$ cat src/rtl/slab_interval_reducer.sv
// Reduces three ordered per-axis slab intervals to tnear/tfar via one shared less_than; N*(CMP_LAT+1)+1 cycles accept-to-result.
// Holds the result in DONE until out_ready; in_ready only in IDLE. BEHIND_RAY_CULL_EN adds a 0 < tfar cull comparison.
module slab_interval_reducer #(
  parameter int WIDTH   = 18,
  parameter int CMP_LAT = 3
) (
  input  logic             clk,
  input  logic             rst,
  input  logic             in_valid,
  output logic             in_ready,
  input  logic [WIDTH:0]   near_x,
  input  logic [WIDTH:0]   near_y,
  input  logic [WIDTH:0]   near_z,
  input  logic [WIDTH:0]   far_x,
  input  logic [WIDTH:0]   far_y,
  input  logic [WIDTH:0]   far_z,
  output logic [WIDTH:0]   cmp_a,
  output logic [WIDTH:0]   cmp_b,
  input  logic             cmp_less,
  output logic             out_valid,
  input  logic             out_ready,
  output logic             hit,
  output logic [WIDTH:0]   tnear,
  output logic [WIDTH:0]   tfar
);

  localparam int CW = (CMP_LAT + 1 > 1) ? $clog2(CMP_LAT + 1) : 1;
  localparam logic [CW-1:0] CNT_LAST = CW'(CMP_LAT);
`ifdef BEHIND_RAY_CULL_EN
  localparam int N_CMP = 6;
`else
  localparam int N_CMP = 5;
`endif
  localparam logic [2:0] K_LAST = 3'(N_CMP - 1);

  typedef enum logic [1:0] {
    S_IDLE,
    S_CMP,
    S_DONE
  } state_t;

  state_t          state_q, state_d;
  logic [2:0]      k_q, k_d;
  logic [CW-1:0]   cnt_q, cnt_d;
  logic [WIDTH:0]  tnear_q, tnear_d;
  logic [WIDTH:0]  tfar_q, tfar_d;
  logic [WIDTH:0]  near_y_q, near_y_d;
  logic [WIDTH:0]  near_z_q, near_z_d;
  logic [WIDTH:0]  far_y_q, far_y_d;
  logic [WIDTH:0]  far_z_q, far_z_d;
  logic            hit_q, hit_d;
`ifdef BEHIND_RAY_CULL_EN
  logic            hit_cand_q, hit_cand_d;
`endif

  assign in_ready  = (state_q == S_IDLE);
  assign out_valid = (state_q == S_DONE);
  assign hit       = hit_q;
  assign tnear     = tnear_q;
  assign tfar      = tfar_q;

  // Operands come straight from the running min/max, so each step sees earlier updates.
  always_comb begin
    cmp_a = '0;
    cmp_b = '0;
    if (state_q == S_CMP) begin
      case (k_q)
        3'd0:    begin cmp_a = tnear_q;  cmp_b = near_y_q; end
        3'd1:    begin cmp_a = far_y_q;  cmp_b = tfar_q;   end
        3'd2:    begin cmp_a = tnear_q;  cmp_b = near_z_q; end
        3'd3:    begin cmp_a = far_z_q;  cmp_b = tfar_q;   end
        3'd4:    begin cmp_a = tnear_q;  cmp_b = tfar_q;   end
        default: begin cmp_a = '0;       cmp_b = tfar_q;   end
      endcase
    end
  end

  always_comb begin
    state_d  = state_q;
    k_d      = k_q;
    cnt_d    = cnt_q;
    tnear_d  = tnear_q;
    tfar_d   = tfar_q;
    near_y_d = near_y_q;
    near_z_d = near_z_q;
    far_y_d  = far_y_q;
    far_z_d  = far_z_q;
    hit_d    = hit_q;
`ifdef BEHIND_RAY_CULL_EN
    hit_cand_d = hit_cand_q;
`endif
    case (state_q)
      S_IDLE: begin
        if (in_valid) begin
          tnear_d  = near_x;
          tfar_d   = far_x;
          near_y_d = near_y;
          near_z_d = near_z;
          far_y_d  = far_y;
          far_z_d  = far_z;
          k_d      = 3'd0;
          cnt_d    = '0;
          state_d  = S_CMP;
        end
      end
      S_CMP: begin
        // cmp_less is only trusted on the last cycle of a window.
        if (cnt_q == CNT_LAST) begin
          cnt_d = '0;
          k_d   = k_q + 3'd1;
          case (k_q)
            3'd0: if (cmp_less) tnear_d = near_y_q;
            3'd1: if (cmp_less) tfar_d  = far_y_q;
            3'd2: if (cmp_less) tnear_d = near_z_q;
            3'd3: if (cmp_less) tfar_d  = far_z_q;
            3'd4: begin
`ifdef BEHIND_RAY_CULL_EN
              hit_cand_d = cmp_less;
`else
              hit_d = cmp_less;
`endif
            end
`ifdef BEHIND_RAY_CULL_EN
            3'd5: hit_d = hit_cand_q & cmp_less;
`endif
            default: ;
          endcase
          if (k_q == K_LAST) state_d = S_DONE;
        end else begin
          cnt_d = cnt_q + CW'(1);
        end
      end
      S_DONE: begin
        if (out_ready) state_d = S_IDLE;
      end
      default: state_d = S_IDLE;
    endcase
  end

  always_ff @(posedge clk) begin
    if (rst) begin
      state_q  <= S_IDLE;
      k_q      <= '0;
      cnt_q    <= '0;
      tnear_q  <= '0;
      tfar_q   <= '0;
      near_y_q <= '0;
      near_z_q <= '0;
      far_y_q  <= '0;
      far_z_q  <= '0;
      hit_q    <= 1'b0;
`ifdef BEHIND_RAY_CULL_EN
      hit_cand_q <= 1'b0;
`endif
    end else begin
      state_q  <= state_d;
      k_q      <= k_d;
      cnt_q    <= cnt_d;
      tnear_q  <= tnear_d;
      tfar_q   <= tfar_d;
      near_y_q <= near_y_d;
      near_z_q <= near_z_d;
      far_y_q  <= far_y_d;
      far_z_q  <= far_z_d;
      hit_q    <= hit_d;
`ifdef BEHIND_RAY_CULL_EN
      hit_cand_q <= hit_cand_d;
`endif
    end
  end

endmodule

$ cat config.mk
export PLATFORM = asap7
export DESIGN_NAME = slab_interval_reducer
export DESIGN_NICKNAME = d
export VERILOG_FILES = /design/src/rtl/slab_interval_reducer.sv
export SDC_FILE = /design/constraint.sdc
export NUM_CORES = 1
export LEC_CHECK = 0
export ABC_AREA = 0
export ABC_CLOCK_PERIOD_IN_PS = 320
export BUFFER_PORTS_ARGS = -buffer_cell BUFx2_ASAP7_75t_R
export CORE_MARGIN = 2
export CORE_UTILIZATION = 55
export CORNER = TC
export CTS_BUF_LIST = BUFx2_ASAP7_75t_R
export CTS_CLUSTER_DIAMETER = 8
export DETAILED_ROUTE_END_ITERATION = 6
export PLACE_DENSITY_LB_ADDON = 0.25
export SYNTH_ARGS = -nofsm -noshare
export SYNTH_HDL_FRONTEND = slang
export SYNTH_SLANG_ARGS = --single-unit
$ cat constraint.sdc
# times in ps, capacitances in fF
create_clock -name clk -period 320 [get_ports clk]
set_input_delay 16 -clock clk [delete_from_list [all_inputs] [get_ports clk]]
set_output_delay 16 -clock clk [all_outputs]
set_load 10 [all_outputs]
==> impl_metrics.tcl, run 1 <==
set metrics [dict create \
    power_mw 1.20 \
    rrSetupSlack_ps 5 \
    slew_violations 0 \
    num_rows 49 \
    rsz0062_at_grt "yes" \
    nets 1476 \
    final_util 0.847 \
    syn_inst 799 \
    place_hpwl_um 2100 \
    worst_ep_arrival_time_ps 320 \
    fill_cells 754 \
    diodes 0 \
    r2r_start "k_q[2]" \
    wl_per_cell_um 2.30 \
    grt_pass1_wl_um 4550 \
    layout_commonest_cell "BUFx2" \
    ir_worst_vdd_mv 3.22 \
    cts_num_sinks 122 \
    synth-xor-area-share 0 \
    core_region_area_sq_um 178 \
    end_kind "output pin" \
    wl_m3_um 1730 \
    dieArea_sq_um 307 \
    maxSlewHeadroom 0.667 \
    worstPathMaxFanout 13 \
    syn_area_sq_um 101 \
    min_period_over_period 1.05 \
    hold_viol_final 0 \
    io_buffers 197 \
    r2r-end "tfar[18]" \
    clk_pin_slew_ps 42 \
    worst-setup-path-type "flip-flop to output pin" \
    seq_area_frac_synth 0.353 \
    drc 0 \
    r2r_cells 8 \
    synth_seq_cells 122 \
    finalClockSkew_ps 7.77 \
    numCtsBuffers 17 \
    hold_path.class "primary input to flip-flop" \
    fp.dieW_um 17.5 \
    grt_pass1_vias 8800 \
    synth_comb_area_leader "compound AO/OA/AOI/OAI gates" \
    powerDensity_nw_per_um2 7930 \
    syn_area_per_cell_sq_um 0.126 \
    p_leak_nw 152 \
    ant_nets 0 \
    violations "setup timing" \
    insertion_delay_ps 84 \
    finalSetupViolCount 38 \
    hold_depth 4 \
    crit_path_start_kind "flip-flop" \
    worst_pin_slew_ps 107 \
    tritoncts "built" \
    final_cell_mix "BUFx2 (548), OA211x2 (125), DFFHQNx1 (119)" \
    wl_m2_um 1020 \
    max_freq_mhz 2980 \
    area_growth_pct 49.7 \
    cts_htree_levels 4 \
    drive_gt1_frac 0.632 \
    synth_fp_nets 918 \
    critPathLaunch "k_q[0]" \
    synthArstFlopShare 0 \
    ys_types 30 \
    grt-ovfl-total 0 \
    grt_max_degree 44 \
    min_period_ps 336 \
    yosys.area_share.adder 0 \
    grtUsageTotal 0.116 \
    start_util 0.566 \
    drtIter0Drc 307 \
    maxCapViolCount 0 \
    crit_path_end "cmp_b[17]" \
    ys_warn_count 1 \
    first_pass_iters 4 \
    synth_ff_type "DFFHQNx1" \
    cp.required_ps 304 \
    synth-compound-area-share 0.362 \
    yosys.area_share.simple 0.190 \
    vias_per_cell 7.14 \
    die_h_um 17.5 \
    vias 10478 \
    cts_buffer_depth 2 \
    cts-root-buf "BUFx2" \
    ios 198 \
    dr_wl_m4_um 475 \
    gp_congestion 0.599 \
    layout_setup_ws_ps -15.6 \
    status "finished with violations" \
    tns_ps -380 \
    totalWireLength_um 3380 \
]
## report_power, final
part / internal [mW] / total (mW) / switching, mW / leakage, nW
sequential: 0.491 / 0.531 / 0.0396 / 27.6
combinational: 0.200 / 0.392 / 0.191 / 122
clock: 0.0752 / 0.273 / 0.198 / 2.59
## final cells by class
class	count	area, sq um	share of cell area
multi-input combinational	525	56.2	0.373
timing repair buffer	617	50.3	0.334
sequential	122	35.6	0.236
inverter	74	3.30	0.0219
tap	98	2.86	0.0190
clock buffer	17	1.24	0.00822
clock inverter	14	1.22	0.00812
## layer usage
layer | global-route usage | part of all wire | vias up
M1 | - | - | 3958
M2 | 0.235 | 0.30 | 5453
M3 | 0.240 | 0.51 | 912
M4 | 0.0565 | 0.14 | 155
M5 | 0.0327 | 0.046 | 0
M6 | 0 | 0 | 0
M7 | 0 | 0 | -
## synthesized netlist by cell type, types with 13 or more instances
cell type / n / share of area
AO32x1: 19 / 0.022
OA21x2: 27 / 0.027
NOR2x1: 27 / 0.023
NAND2x1: 101 / 0.088
AND2x2: 16 / 0.014
BUFx3: 17 / 0.015
AND4x1: 19 / 0.019
BUFx2: 57 / 0.041
OAI21x1: 19 / 0.022
OA211x2: 125 / 0.14
DFFHQNx1: 122 / 0.35
OAI22x1: 26 / 0.038
AO21x1: 61 / 0.053
OR2x2: 30 / 0.026
INVx1: 73 / 0.032
AOI211x1: 19 / 0.033
AO22x1: 13 / 0.017
## critical path: stages, from the launching register on
cell and delay, ps:
DFFHQNx1 71, BUFx6f 29, NAND2x2 22, BUFx6f 29, NAND2x1 13, OA211x2 40, BUFx6f 25
## through the flow
stage	instance area, sq um	cells	worst slack, ps	hold WS, ps
6_report	151	1467	-15.6	6.11
5_1_grt	151	1467	-28.2	0.628
4_1_cts	139	1313	-6.82	-41.8
3_5_place_dp	115	1045	41.8	45.9
3_3_place_gp	115	1045	45.8	46.1
2_1_floorplan	101	799	52.0	28.8
## sequential cells by signal, indices dropped and copies added (netlist names)
| signal | cells |
|---|---|
| tfar | 19 |
| far_z_q | 19 |
| far_y_q | 19 |
| cnt_q | 2 |
| near_y_q | 19 |
| hit | 1 |
| near_z_q | 19 |
| k_q | 3 |
| state_q | 2 |
| tnear | 19 |
## timing repair
action / 4_1_cts / 5_1_grt
setup endpoints to repair: 38 / 38
gates cloned: 3 / 1
gates resized for setup: 154 / 6
hold buffers: 220 / 151
hold endpoints to repair: 121 / 56
setup buffers: 14 / 2
pin swaps: 19 / 14
## worst min-delay path by stage
stage                    start           end  slack [ps]
detailed placement   out_ready    state_q[1]          46
floorplan            out_ready    state_q[1]          29
CTS                   far_y[0]    far_y_q[0]         -42
global placement     out_ready    state_q[1]          46
finish                     rst      cnt_q[1]           6
global route        near_z[14]  near_z_q[14]         0.6
## cell families after synthesis
family	Yosys count
AND/OR/NAND/NOR	211
buffers and inverters	153
flip-flops	122
AO/OA/AOI/OAI	313
No activity file was read; power rests on OpenSTA's default activity.
==> run 2, diff against run 1 <==
Settings changed: ABC_AREA 0 to 1.
==> impl_metrics.tcl, run 2 <==
set metrics [dict create \
    status "finished with violations" \
    violations "setup timing" \
    dp_slack_ps 7.97 \
    clk_pin_slew_ps 36 \
    layout_commonest_cell "BUFx2" \
    slowest_delay_ps 68 \
    cts_num_sinks 122 \
    start_util 0.569 \
    max_freq_mhz 2880 \
    dieArea_sq_um 330 \
    power_mw 1.19 \
    fp.dieW_um 18.2 \
    ys_warn_count 1 \
    crit_path_top_delay_cell "DFFHQNx1" \
    synthTopCellsByArea "DFFHQNx1 (32%), NAND2x1 (12%), AOI21x1 (11%), OA211x2 (8.2%), INVx1 (8.0%)" \
    synth_ff_type "DFFHQNx1" \
    min_period_over_period 1.09 \
    worst_ep_arrival_time_ps 332 \
    min_period_ps 348 \
    worst-setup-path-type "flip-flop to output pin" \
    grt_pass1_vias 9963 \
    finalClockSkew_ps 8.08 \
    die_h_um 18.2 \
    drc 0 \
    ir_worst_vdd_mv 2.98 \
    cp_cell_sequence "BUFx3 -> NAND2x2 -> NOR2x2 -> BUFx6f -> BUFx3 -> NAND2x1 -> AOI21x1 -> BUFx6f" \
    synth_seq_cells 122 \
    r2r_cells 4 \
    area_growth_pct 42.7 \
    synth_fp_nets 1102 \
    synth_commonest_cells "INVx1 (203), NAND2x1 (154), DFFHQNx1 (122)" \
    dp_cells 1233 \
    final_cell_mix "BUFx2 (447), INVx1 (198), NAND2x1 (123)" \
    cts_htree_levels 4 \
    cp.required_ps 304 \
    seq_area_frac_synth 0.322 \
    cts-root-buf "BUFx2" \
    synth_top_area_frac 0.322 \
    hold_depth 6 \
    nets 1578 \
    finalSetupViolCount 38 \
    insertion_delay_ps 86 \
    ios 198 \
    hold_viol_final 0 \
    synth_most_common_cell "INVx1" \
    powerDensity_nw_per_um2 7580 \
    place_hpwl_um 2280 \
    layout_setup_ws_ps -27.8 \
    worstPathMaxFanout 8 \
    diodes 0 \
    syn_area_sq_um 111 \
    ant_nets 0 \
    numCtsBuffers 17 \
    wl_per_cell_um 2.28 \
    vias_per_cell 6.91 \
    core_region_area_sq_um 194 \
    maxSlewHeadroom 0.477 \
    cts_buffer_depth 2 \
    vias 10876 \
    io_buffers 197 \
    num_rows 51 \
    p_leak_nw 152 \
    grt-ovfl-total 0 \
    tritoncts "built" \
    first_pass_iters 4 \
    gp_congestion 0.599 \
    stdcell_count 1574 \
    maxCapViolCount 0 \
    syn_inst 983 \
    grt_pass1_wl_um 5350 \
    drtIter0Drc 303 \
    grt_max_degree 70 \
    end_kind "output pin" \
    grtUsageTotal 0.128 \
    synth_top_cell_by_area "DFFHQNx1" \
    drive_gt1_frac 0.490 \
    worst_pin_slew_ps 167 \
    rsz0062_at_grt "yes" \
    slew_violations 0 \
    synthArstFlopShare 0 \
    syn_area_per_cell_sq_um 0.112 \
    ys_types 25 \
    totalWireLength_um 3600 \
    crit_path_start_kind "flip-flop" \
    hold_path.class "primary input to flip-flop" \
]
## run 2: critical path: cells and delay by family, from the launching register on
family	cells	cell delay (ps)
AO/OA/AOI/OAI	1	14
flip-flops	1	68
buffers and inverters	4	105
AND/OR/NAND/NOR	3	56
## run 2: final timing paths
kind | startpoint | end | slack (ps)
worst min register to register | cnt_q[1] | cnt_q[1] | 65
worst max-delay path | k_q[2] | cmp_b[9] | -28
worst min-delay path | near_x[18] | tnear[18] | 6
worst max register to register | state_q[1] | near_z_q[17] | 14
## run 2: power breakdown
part	total [mW]	internal (mW)	switching [mW]	leakage [nW]
clock network	0.269	0.0749	0.194	2.59
logic	0.421	0.171	0.250	122
registers	0.505	0.491	0.0141	27.6
total	1.19	0.736	0.458	152
## run 2: metrics by stage
stage	setup TNS [ps]	hold WS, ps	util	area, sq um
2_1_floorplan	0	10.7	-	111
3_3_place_gp	0	33.2	0.644	125
3_5_place_dp	0	34.2	0.644	125
4_1_cts	-554	0.00639	0.800	155
5_1_grt	-1189	0.149	0.812	158
6_report	-694	5.56	0.812	158
## run 2: what timing repair did
| item | 4_1_cts | 5_1_grt |
|---|---|---|
| hold endpoints to repair | 120 | 12 |
| hold buffers | 257 | 12 |
| setup buffers | 26 | 6 |
| endpoints found under the setup margin | 39 | 77 |
| resized for setup | 201 | 15 |
| pin swaps | 47 | 15 |
| cloned | 7 | 1 |
## run 2: layout make-up
class,instances,area [sq um]
clock buffers,17,1.24
inverters,205,9.13
repair buffers,534,45.2
fillers,812,36.4
flip-flops and latches,122,35.6
multi-input cells,579,62.3
clock inverters,15,1.25
well taps,102,2.97
## run 2: kinds of logic after synthesis
logic type             count (synthesis)  synth area share
DFF                                  122             0.322
buffers and inverters                282             0.135
and+or+nand+nor                      223             0.179
AOI/OAI and AO/OA                    356             0.364
## run 2: metal layers
| metal | wire [um] | GRT usage | up-vias |
|---|---|---|---|
| M7 | 0 | 0 | - |
| M6 | 0 | 0 | 0 |
| M5 | 164 | 0.0377 | 2 |
| M4 | 511 | 0.0439 | 140 |
| M3 | 1830 | 0.277 | 907 |
| M2 | 1090 | 0.262 | 5717 |
| M1 | - | - | 4110 |
